[config.mk]
export PLATFORM = asap7
export DESIGN_NAME = mul_sched_flat
export DESIGN_NICKNAME = d
export VERILOG_FILES = /design/src/rtl/mul_sched_pkg.sv /design/src/rtl/mul_sched_if.sv /design/src/rtl/mul_sched_arb.sv /design/src/rtl/mul_sched.sv /design/src/flat_wrapper.sv
export SDC_FILE = /design/constraint.sdc
export NUM_CORES = 1
export LEC_CHECK = 0
export ABC_AREA = 1
export BUFFER_PORTS_ARGS = -buffer_cell BUFx4_ASAP7_75t_R
export CORE_ASPECT_RATIO = 0.6
export CORE_MARGIN = 0.75
export CORE_UTILIZATION = 30
export CORNER = TC
export DETAILED_ROUTE_END_ITERATION = 10
export MAX_ROUTING_LAYER = M5
export SLEW_MARGIN = 10
export SYNTH_ARGS = -nofsm -noshare
export SYNTH_HDL_FRONTEND = slang
export SYNTH_HIERARCHICAL = 1
export SYNTH_MINIMUM_KEEP_SIZE = 0
export SYNTH_SLANG_ARGS = --single-unit
[constraint.sdc]
# times in ps, capacitances in fF
create_clock -name clk -period 325 [get_ports clk]
set_input_delay 65 -clock clk [delete_from_list [all_inputs] [get_ports clk]]
set_output_delay 65 -clock clk [all_outputs]
set_load 2 [all_outputs]
[src/rtl/mul_sched_pkg.sv]
`default_nettype none
// ============================================================================
//  Module      : mul_sched_pkg
//  Description : Shared types and constants for the multiplier scheduler.
//  Revision    : 1.0 - initial release
// ============================================================================
package mul_sched_pkg;

    localparam int WIDTH_DEF       = 8;
    localparam int MUL_LATENCY_DEF = 10;
    localparam int CNT_W           = 4;

    typedef enum logic [1:0] {
        IDLE = 2'd0,
        ARM  = 2'd1,
        BUSY = 2'd2,
        DONE = 2'd3
    } sched_state_t;

endpackage
`default_nettype wire

[src/rtl/mul_sched_if.sv]
`default_nettype none
// ============================================================================
//  Module      : mul_sched_if
//  Description : Request/response channels and multiplier hookup of mul_sched.
//  Revision    : 1.0 - initial release
// ============================================================================
interface mul_sched_if #(
    parameter int WIDTH = 8
) ();
    logic                 req0_valid;
    logic                 req1_valid;
    logic                 req0_ready;
    logic                 req1_ready;
    logic [WIDTH-1:0]     req0_a;
    logic [WIDTH-1:0]     req0_b;
    logic [WIDTH-1:0]     req1_a;
    logic [WIDTH-1:0]     req1_b;
    logic                 resp0_valid;
    logic                 resp1_valid;
    logic                 resp0_ready;
    logic                 resp1_ready;
    logic [2*WIDTH-1:0]   resp_data;
    logic                 mul_rst;
    logic [WIDTH-1:0]     mul_in1;
    logic [WIDTH-1:0]     mul_in2;
    logic [2*WIDTH-1:0]   mul_out;

    // Scheduler side
    modport slave (
        input  req0_valid, req1_valid, req0_a, req0_b, req1_a, req1_b,
        input  resp0_ready, resp1_ready, mul_out,
        output req0_ready, req1_ready, resp0_valid, resp1_valid, resp_data,
        output mul_rst, mul_in1, mul_in2
    );

    // Requesters plus multiplier side
    modport master (
        output req0_valid, req1_valid, req0_a, req0_b, req1_a, req1_b,
        output resp0_ready, resp1_ready, mul_out,
        input  req0_ready, req1_ready, resp0_valid, resp1_valid, resp_data,
        input  mul_rst, mul_in1, mul_in2
    );
endinterface
`default_nettype wire

[src/rtl/mul_sched_arb.sv]
`default_nettype none
// ============================================================================
//  Module      : rr_arbiter2
//  Description : Two-way round-robin arbiter holding the last-granted pointer.
//  Revision    : 1.0 - initial release
// ============================================================================
module rr_arbiter2 (
    input  logic       clk,
    input  logic       rst,
    input  logic [1:0] req_i,
    input  logic       update_i,
    input  logic       gnt_id_i,
    output logic [1:0] grant_o
);

    // Reset to "last granted = 1" so requester 0 wins the first contention.
    logic last_q;

    always_ff @(posedge clk) begin
        if (rst) begin
            last_q <= 1'b1;
        end else if (update_i) begin
            last_q <= gnt_id_i;
        end
    end

    always_comb begin
        grant_o = 2'b00;
        case (req_i)
            2'b01:   grant_o = 2'b01;
            2'b10:   grant_o = 2'b10;
            2'b11:   grant_o = last_q ? 2'b01 : 2'b10;
            default: grant_o = 2'b00;
        endcase
    end

endmodule
`default_nettype wire

[src/rtl/mul_sched.sv]
`default_nettype none
// ============================================================================
//  Module      : mul_sched
//  Description : Round-robin scheduler framing jobs onto a shared shift-add
//                multiplier by pulsing its reset and capturing the product.
//  Revision    : 1.0 - initial release
// ============================================================================
module mul_sched
    import mul_sched_pkg::*;
#(
    parameter int WIDTH       = WIDTH_DEF,
    parameter int MUL_LATENCY = MUL_LATENCY_DEF
) (
    input  logic        clk,
    input  logic        rst,
    mul_sched_if.slave  bus
);

    sched_state_t         state_q, state_d;
    logic [CNT_W-1:0]     cnt_q, cnt_d;
    logic [WIDTH-1:0]     in1_q, in1_d;
    logic [WIDTH-1:0]     in2_q, in2_d;
    logic [2*WIDTH-1:0]   data_q, data_d;
    logic                 tag_q, tag_d;

    logic [1:0]           grant;
    logic                 accept;
    logic                 resp_hs;

    rr_arbiter2 u_arb (
        .clk      (clk),
        .rst      (rst),
        .req_i    ({bus.req1_valid, bus.req0_valid}),
        .update_i (resp_hs),
        .gnt_id_i (tag_q),
        .grant_o  (grant)
    );

    assign accept  = (state_q == IDLE) && !rst && (grant != 2'b00);
    assign resp_hs = (state_q == DONE) && (tag_q ? bus.resp1_ready : bus.resp0_ready);

    // Handshake outputs are masked during reset even if the state is already IDLE.
    assign bus.req0_ready  = (state_q == IDLE) && !rst && grant[0];
    assign bus.req1_ready  = (state_q == IDLE) && !rst && grant[1];
    assign bus.resp0_valid = (state_q == DONE) && !rst && !tag_q;
    assign bus.resp1_valid = (state_q == DONE) && !rst && tag_q;
    assign bus.resp_data   = data_q;
    assign bus.mul_rst     = rst || (state_q == ARM);
    assign bus.mul_in1     = in1_q;
    assign bus.mul_in2     = in2_q;

    always_comb begin
        state_d = state_q;
        cnt_d   = cnt_q;
        in1_d   = in1_q;
        in2_d   = in2_q;
        data_d  = data_q;
        tag_d   = tag_q;
        case (state_q)
            IDLE: begin
                if (accept) begin
                    tag_d   = grant[1];
                    in1_d   = grant[1] ? bus.req1_a : bus.req0_a;
                    in2_d   = grant[1] ? bus.req1_b : bus.req0_b;
                    state_d = ARM;
                end
            end
            ARM: begin
                cnt_d   = CNT_W'(1);
                state_d = BUSY;
            end
            BUSY: begin
                // The counter tracks the multiplier frame position since its reset pulse.
                if (cnt_q == CNT_W'(MUL_LATENCY)) begin
                    data_d  = bus.mul_out;
                    cnt_d   = '0;
                    state_d = DONE;
                end else begin
                    cnt_d   = cnt_q + CNT_W'(1);
                end
            end
            DONE: begin
                if (resp_hs) begin
                    state_d = IDLE;
                end
            end
            default: state_d = IDLE;
        endcase
    end

    always_ff @(posedge clk) begin
        if (rst) begin
            state_q <= IDLE;
            cnt_q   <= '0;
            in1_q   <= '0;
            in2_q   <= '0;
            data_q  <= '0;
            tag_q   <= 1'b0;
        end else begin
            state_q <= state_d;
            cnt_q   <= cnt_d;
            in1_q   <= in1_d;
            in2_q   <= in2_d;
            data_q  <= data_d;
            tag_q   <= tag_d;
        end
    end

endmodule
`default_nettype wire

[src/flat_wrapper.sv]
// flat-port wrapper written by rule: the top's interface ports become plain ports
module mul_sched_flat import mul_sched_pkg::*;
#(
    parameter int WIDTH       = WIDTH_DEF,
    parameter int MUL_LATENCY = MUL_LATENCY_DEF
)
  (clk, rst, bus_req0_valid, bus_req1_valid, bus_req0_a, bus_req0_b, bus_req1_a, bus_req1_b, bus_resp0_ready, bus_resp1_ready, bus_mul_out, bus_req0_ready, bus_req1_ready, bus_resp0_valid, bus_resp1_valid, bus_resp_data, bus_mul_rst, bus_mul_in1, bus_mul_in2);
  mul_sched_if #(.WIDTH(WIDTH)) bus_i ();
  input  logic clk;
  input  logic rst;
  input wire logic [$bits(bus_i.req0_valid)-1:0] bus_req0_valid;
  input wire logic [$bits(bus_i.req1_valid)-1:0] bus_req1_valid;
  input wire logic [$bits(bus_i.req0_a)-1:0] bus_req0_a;
  input wire logic [$bits(bus_i.req0_b)-1:0] bus_req0_b;
  input wire logic [$bits(bus_i.req1_a)-1:0] bus_req1_a;
  input wire logic [$bits(bus_i.req1_b)-1:0] bus_req1_b;
  input wire logic [$bits(bus_i.resp0_ready)-1:0] bus_resp0_ready;
  input wire logic [$bits(bus_i.resp1_ready)-1:0] bus_resp1_ready;
  input wire logic [$bits(bus_i.mul_out)-1:0] bus_mul_out;
  output wire logic [$bits(bus_i.req0_ready)-1:0] bus_req0_ready;
  output wire logic [$bits(bus_i.req1_ready)-1:0] bus_req1_ready;
  output wire logic [$bits(bus_i.resp0_valid)-1:0] bus_resp0_valid;
  output wire logic [$bits(bus_i.resp1_valid)-1:0] bus_resp1_valid;
  output wire logic [$bits(bus_i.resp_data)-1:0] bus_resp_data;
  output wire logic [$bits(bus_i.mul_rst)-1:0] bus_mul_rst;
  output wire logic [$bits(bus_i.mul_in1)-1:0] bus_mul_in1;
  output wire logic [$bits(bus_i.mul_in2)-1:0] bus_mul_in2;
  assign bus_i.req0_valid = bus_req0_valid;
  assign bus_i.req1_valid = bus_req1_valid;
  assign bus_i.req0_a = bus_req0_a;
  assign bus_i.req0_b = bus_req0_b;
  assign bus_i.req1_a = bus_req1_a;
  assign bus_i.req1_b = bus_req1_b;
  assign bus_i.resp0_ready = bus_resp0_ready;
  assign bus_i.resp1_ready = bus_resp1_ready;
  assign bus_i.mul_out = bus_mul_out;
  assign bus_req0_ready = bus_i.req0_ready;
  assign bus_req1_ready = bus_i.req1_ready;
  assign bus_resp0_valid = bus_i.resp0_valid;
  assign bus_resp1_valid = bus_i.resp1_valid;
  assign bus_resp_data = bus_i.resp_data;
  assign bus_mul_rst = bus_i.mul_rst;
  assign bus_mul_in1 = bus_i.mul_in1;
  assign bus_mul_in2 = bus_i.mul_in2;
  mul_sched #(.WIDTH(WIDTH), .MUL_LATENCY(MUL_LATENCY)) u_core (.clk(clk), .rst(rst), .bus(bus_i));
endmodule
### After elaboration in Yosys (flattened, before gate mapping)

Index checks and enable logic that the tools add are counted.
Widths: inputs -> output; s select.

* $add $sub $neg: 1
* multipliers: 0
* div/mod/pow operators: 0
* magnitude comparators: 0
* eq/ne operators: 10
* shift-type cells: 0
* mux-type cells: 11
* bitwise gates (word level): 0
* reductions and logical operators: 17

Operators by type and width (count)
* $mux 8: 2
* $eq 2x2->1 const B: 4
* $logic_and 1x1->1: 8
* $mux 2: 4
* $pmux 2 s4: 1
* $pmux 4 s2: 1
* $ne 2x1->1 const B: 3
* $pmux 2 s3: 1
* $add 4x1->4 const B: 1
* $eq 2x1->1 const B: 2
* $eq 4x4->1 const B: 1
* $mux 4: 1
* $reduce_and 2->1: 2
* $reduce_bool 2->1: 2
* $reduce_and 3->1: 1
* $logic_not 1->1: 2
* $logic_not 2->1: 1
* $logic_or 1x1->1: 1
* $mux 1: 1

* register bits after elaboration: 40
* latch bits: 0
* RAM bits: 0
* bits in read-only memories: 0
* bits of input ports: 54
* word-level logic and storage cells: 46
* memories: 0

### Depth between registers and ports, before layout

Gate-level depths: netlist of run 1.

* word-level depth: 6
* mapped depth: 8

### Modules after synthesis

The synthesis of run 1 kept the hierarchy.

By module, submodules not included
* mul_sched: instances 1, cells an instance 276, area an instance 33.753 µm², seq. area each 11.372 µm²
* rr_arbiter2: instances 1, cells an instance 9, area an instance 1.137 µm², seq. area each 0.292 µm²

### Worst setup path after synthesis of run 1

No wires, ideal clock.

* kind: input-to-output
* start point: in bus_req0_valid
* end point: out bus_req1_ready
* arrival: 212.5 ps
* path slack: 47.5 ps
* stages on the path: 6
* path buffers: 2
* cells stage by stage: INVx2 OA21x2 BUFx2 INVx1 BUFx2 NOR2x1

* longest elaborated chain between the ends: 3
* elaborated cells between the ends (all ways): 5

Ends and longest elaborated chain
* start: declaration: RTL line flat_wrapper.sv:11 `input wire logic [$bits(bus_i.req0_valid)-1:0] bus_req0_valid;`
* $eq 2x2->1 or $eq 2x1->1 (tied branches): RTL line mul_sched_arb.sv:29 `case (req_i)`
* $pmux 2 s3 *: RTL line mul_sched_arb.sv:29
* via u_core.grant[1]: RTL line mul_sched.sv:26 `logic [1:0] grant;`
* $logic_and 1x1->1 *: RTL line mul_sched.sv:44 `assign bus.req1_ready = (state_q == IDLE) && !rst && grant[1];`
* end: declaration: RTL line flat_wrapper.sv:21 `output wire logic [$bits(bus_i.req1_ready)-1:0] bus_req1_ready;`

The timed path passes the listed nets; every way through them passes the cells marked *.

### Worst setup path after layout of run 1

* start point: reg u_core.state_q[1]
* end point: out bus_req1_ready

* longest elaborated chain between the ends: 3

Ends and longest elaborated chain
* start: declaration: RTL line mul_sched.sv:19 `sched_state_t state_q, state_d;`
* start signal: assignment: RTL line mul_sched.sv:100 `state_q <= state_d;`
* $logic_not 2->1: RTL line mul_sched.sv:44
* $logic_and 1x1->1 (2 in series): RTL line mul_sched.sv:44

No other way between the ends.

==> qor.csv, run 1 <==
metric,value,unit
status,"complete, no violations",
synth.area.top_cells,"DFFHQNx1 (33%), AOI21x1 (13%), AO21x1 (8.5%), NAND3x1 (7.8%), OAI21x1 (7.0%)",
synth_top_area_frac,0.334,
place_ws,64.0,ps
finalWeightedCongestion,0.536,
top_layer,M5,
critical_path_class,register to primary output,
fin_tns_setup,0,ps
grt_max_degree,40,
synth-simple-area-share,0.250,
cp-end-kind,primary output,
die_w,15.4,µm
grt_setup_unrepaired,false,
fmax,3.19,GHz
arrival,249,ps
final_common_cell,BUFx4,
synth_comb_area_leader,compound AO/OA/AOI/OAI gates,
worstPathRequired,260,ps
worst_pin_slew,116,ps
synth-compound-area-share,0.301,
viasPerCell,6.07,
post-route-min-period,314,ps
wire_per_inst,1.64,µm
final-setup-viol-count,0,
path_clk_slew,24,ps
cp_slowest_cell,DFFHQNx2,
areaGrowthSynthToFinish,31.8,%
ant_nets,0,
synth-seq-cells,40,
syn_nets,339,
synth.distinct_cells,24,
groute.usage.overall,0.0786,
start_kind,register,
synthXorXnorAreaFrac,0.00460,
cp_slowest_stage_delay,80,ps
drc_errors,0,
syn_avg_cell_area,0.122,µm²
p_per_area,9730,mW/mm²
finalHoldViolations,0,
cts_tree,done,
num_rows,30,
cts_buffers,5,
peakVddDrop,2.30,mV
wirelength,706,µm
crit_fanout,9,
cap_violations,0,
die_height,9.85,µm
grt_pass1_wl,1.21,mm
clock_sinks,40,
leakagePower,44.4,nW
dpl_cell_area,44.8,µm²
design_area,46.0,µm²
final_cell_mix,"BUFx4 (95), INVx1 (42), AOI21x1 (39), DFFHQNx1 (39), AO21x1 (34)",
m4_length,54,µm
root_buffer,BUFx4,
max_slew_margin,0.637,
setup_slack,11.1,ps
wirelength_m2,317,µm
yosysWarnings,34,
critPathBufInv,1,
crit_chain,AND2x4 -> NAND2x2 -> NOR2x1 -> BUFx4,
timing.final.crit_share,0.966,
synthesis.area,34.9,µm²
core,112,µm²
postSynthCellCount,285,
final_util,0.409,
cts.path.max_buffers,2,
drive_above_1_share,0.370,
first_pass_iters,2,
synth_fa_ha_area_frac,0,
hp-class,input port to register,
drtIter0Drc,29,
die_area,152,µm²
start_util,0.310,
ys_seq_area_frac,0.334,
grt_overflow,0,
clk_latency,56,ps
htree_levels,2,
numPortBuffers,90,
cts_hold_buffers,0,
wl_m3,295,µm
skew,3.23,ps
dp.final_hpwl,552,µm
num_antenna_cells,0,
final_max_slew_viol_count,0,
fin_nets,423,
grt_pass1_vias,2626,
yosysTopAreaCell,DFFHQNx1,
crit_family,simple AND/OR/NAND/NOR gates,
num_io_pins,91,
vias,2610,
[cell families (layout without fill, tap and decap cells)]
family / after synthesis / count (layout)
DFF: 40 / 40
and+or+nand+nor: 80 / 80
AOI/OAI and AO/OA: 98 / 98
buffers and inverters: 66 / 151
xor gates and xnor gates: 1 / 1
[path summary, 6_finish.rpt]
path | startpoint | to | slack [ps] | cells past startpoint
worst min-delay path | bus_mul_out[11] | u_core/bus.resp_data[11]$_SDFFE_PP0P_ | 41 | 3
worst max-delay path | u_core/state_q[1]$_SDFFE_PP0P_ | bus_req1_ready | 11 | 4
worst max register to register | u_core/cnt_q[1]$_SDFFE_PP0P_ | u_core/bus.resp_data[5]$_SDFFE_PP0P_ | 67 | 6
worst min register to register | u_core/bus.mul_in2[6]$_SDFFE_PP0P_ | u_core/bus.mul_in2[6]$_SDFFE_PP0P_ | 63 | 3
[synth_stat cells]
master and instances:
AOI21x1 39, XOR2x2 1, INVx2 3, BUFx3 3
AOI211x1 1, BUFx2 14, OAI21x1 21, AND3x1 3
NAND3x1 17, BUFx6f 3, OA21x2 2, INVx1 42
INVx5 1, OAI22x1 1, NOR2x1 10, NAND2x1 24
NAND2x2 3, OR4x1 1, AO21x1 34, AND2x2 17
DFFHQNx1 40, NOR2x2 3, AND2x4 1, NOR3x1 1
[sequential cells by signal, summed over array words and instances (netlist names)]
register              cells
u_core/tag_q              1
u_core/state_q            2
u_core/cnt_q              4
u_core/bus.resp_data     16
u_core/u_arb/last_q       1
u_core/bus.mul_in2        8
u_core/bus.mul_in1        8
[final cells by class]
type / count / area (µm²)
clock buffer: 8 / 1.14
sequential: 40 / 11.7
tap: 60 / 1.75
multi-input combinational: 179 / 19.4
inverter: 46 / 2.11
fill: 564 / 66.4
timing repair buffer: 97 / 9.91
[through the flow]
stage	total power, mW	std cells	hold slack [ps]
after CTS	0.453	430	39.1
final	0.448	430	40.9
after global placement	0.338	422	63.1
after detailed placement	0.339	422	63.3
after floorplan	0.304	285	64.3
after global routing	0.464	430	37.9
[worst reg2reg max path, stage by stage (launching register included)]
cell and delay [ps]:
DFFHQNx1 68, INVx1 22, NAND2x1 21, NOR2x1 17, BUFx3 51, AO21x1 52
AOI21x1 13
[timing repair]
| item | in CTS | in global routing |
|---|---|---|
| setup buffers | 0 | 0 |
| resized for setup | 0 | 1 |
| endpoints found under the setup margin | 0 | 1 |
[per-layer routing]
metal | vias to the layer above | global-route usage
M5 | 0 | 0.0235
M7 | - | -
M2 | 1349 | 0.142
M1 | 1079 | -
M3 | 118 | 0.102
M6 | 0 | -
M4 | 64 | 0.0297
[where the power goes]
group          total (mW)  leakage, nW  internal [mW]  switching, mW
registers           0.176         8.87          0.165         0.0114
logic               0.155         34.0         0.0648         0.0904
clock network       0.116         1.52         0.0670         0.0494
No activity file was read; power rests on OpenSTA's default activity.
==> run 2: changes to the inputs <==
CAP_MARGIN = 40   (was default)
PLACE_DENSITY = 0.65   (was default)
clock period = 353 ps   (was 325 ps; I/O delays follow)
==> qor.csv, run 2 (synthesis gave the netlist of run 1 again) <==
metric,value,unit,change
cts_hold_buffers,0,,unchanged
die_height,9.85,µm,unchanged
cts_setup_buffers,0,,unchanged
cp-end-kind,primary output,,
critical_path_class,register to primary output,,
use_m2,0.136,,-0.00594
drtIter0Drc,106,,+270%
skew,3.13,ps,-0.105 ps
dp.final_hpwl,539,µm,-2.4%
use_m3,0.0951,,-0.00717
regArea,11.7,µm²,-0.13%
viasPerCell,6.03,,-0.73%
grt_max_degree,34,,-15%
fmax,3.13,GHz,
wirelength,678,µm,-4.0%
finalHoldViolations,0,,unchanged
grt_pass1_wl,1.17,mm,-3.8%
cts.path.max_buffers,2,,unchanged
leakagePower,43.5,nW,-1.9%
ff2ff_path_depth,5,,-1
cts_buffers,5,,unchanged
groute.usage.overall,0.0758,,-0.00281
crit_fanout,18,,+9
hp-class,input port to register,,
crit_chain,OA21x2 -> INVx1 -> NOR2x1 -> BUFx4,,
grt.busiest_layer,M2,,
drc_errors,0,,unchanged
cp_slowest_stage_delay,66,ps,-13 ps
arrival,248,ps,about the same
r2r_setup_slack,83,ps,+16 ps
max_slew_margin,0.609,,-0.0284
numPortBuffers,90,,unchanged
htree_levels,2,,unchanged
p_per_area,8490,mW/mm²,-13%
final_max_slew_viol_count,0,,unchanged
r2r_start,u_core/u_arb/last_q$_SDFFE_PP1P_,,
largest_reg_flops,16,,unchanged
fill_cells,572,,+1.4%
start_kind,register,,
m4_length,51,µm,-5.6%
drive_above_1_share,0.366,,-0.00442
num_rows,30,,unchanged
vias,2585,,-0.96%
grt_overflow,0,,unchanged
die_w,15.4,µm,unchanged
core,112,µm²,unchanged
root_buffer,BUFx4,,
use_m4,0.0295,,-0.000256
ant_nets,0,,unchanged
path_clk_slew,24,ps,about the same
die_area,152,µm²,unchanged
clock_sinks,40,,unchanged
status,"complete, no violations",,
grt_setup_unrepaired,false,,
areaGrowthSynthToFinish,30.4,%,
grt_pass1_vias,2621,,-0.19%
start_util,0.310,,unchanged
multi_input_area,19.4,µm²,unchanged
wirelength_m2,311,µm,-1.9%
cts_tree,done,,
place_inst,421,,-0.24%
min_from,bus_mul_out[10],,
hold_depth,3,,unchanged
clk_latency,57,ps,about the same
postCtsResizedCells,0,,unchanged
cp_slowest_cell,DFFHQNx1,,
num_antenna_cells,0,,unchanged
final_common_cell,BUFx4,,
worstPathRequired,282,ps,+22 ps
wl_m3,272,µm,-7.8%
final-setup-viol-count,0,,unchanged
finalWeightedCongestion,0.578,,+7.7%
worst_pin_slew,125,ps,+9.08 ps
cap_violations,0,,unchanged
wire_per_inst,1.58,µm,-3.7%
min_to,u_core/bus.resp_data[10]$_SDFFE_PP0P_,,
num_io_pins,91,,unchanged
timing.final.crit_share,0.904,,
post-route-min-period,319,ps,
peakVddDrop,2.45,mV,+6.4%
first_pass_iters,2,,unchanged
fin_tns_setup,0,ps,unchanged
stdcell_count,429,,-0.23%
r2r-end,u_core/bus.mul_in2[4]$_SDFFE_PP0P_,,
fin_nets,422,,-0.24%
final_cell_mix,"BUFx4 (95), INVx1 (42), DFFHQNx1 (40)",,
[run 2: routing by layer]
layer | vias to the layer above | part of all wire
M1 | 1077 | -
M2 | 1315 | 0.46
M3 | 128 | 0.40
M4 | 65 | 0.075
M5 | 0 | 0.065
M6 | 0 | 0
M7 | - | 0
[run 2: final cells by class]
class,count,area share
Timing Repair Buffer,96,0.215
Clock inverter,1,0.00160
Inverter,46,0.0465
Sequential cell,40,0.256
Clock buffer,7,0.0163
Multi-Input combinational cell,179,0.426
Tap cell,60,0.0384
[run 2: power by group]
group          total, mW  internal [mW]  switching [mW]
Combinational      0.141         0.0592          0.0822
Sequential         0.162          0.151          0.0107
Clock             0.0831         0.0372          0.0459
[run 2: through the flow]
| stage | util | instance area [µm²] | power [mW] | setup slack [ps] | hold WS (ps) |
|---|---|---|---|---|---|
| 6_report | 0.405 | 45.5 | 0.386 | 33.9 | 46.1 |
| 5_1_grt | 0.405 | 45.5 | 0.403 | 22.7 | 42.2 |
| 4_1_cts | 0.405 | 45.5 | 0.391 | 31.3 | 44.1 |
| 3_5_place_dp | 0.398 | 44.7 | 0.310 | 41.9 | 63.2 |
| 3_3_place_gp | 0.398 | 44.7 | 0.310 | 44.9 | 63.2 |
| 2_1_floorplan | - | 34.9 | 0.280 | 64.3 | 64.3 |
[run 2: worst max-delay path by stage]
| stage | end | start | slack [ps] |
|---|---|---|---|
| after global placement | bus_req1_ready | rst | 45 |
| after global routing | bus_req1_ready | u_core/state_q[1]$_SDFFE_PP0P_ | 23 |
| after CTS | bus_req1_ready | u_core/state_q[1]$_SDFFE_PP0P_ | 31 |
| after floorplan | bus_req1_ready | bus_req0_valid | 64 |
| final | bus_req1_ready | u_core/u_arb/last_q$_SDFFE_PP1P_ | 34 |
| after detailed placement | bus_req1_ready | rst | 42 |
[run 2: critical path, delay by kind of cell, from the launching register on]
kind,cells,cell delay (ps)
and+or+nand+nor,1,15
DFF,1,66
buffers and inverters,2,54
AOI/OAI and AO/OA,1,54
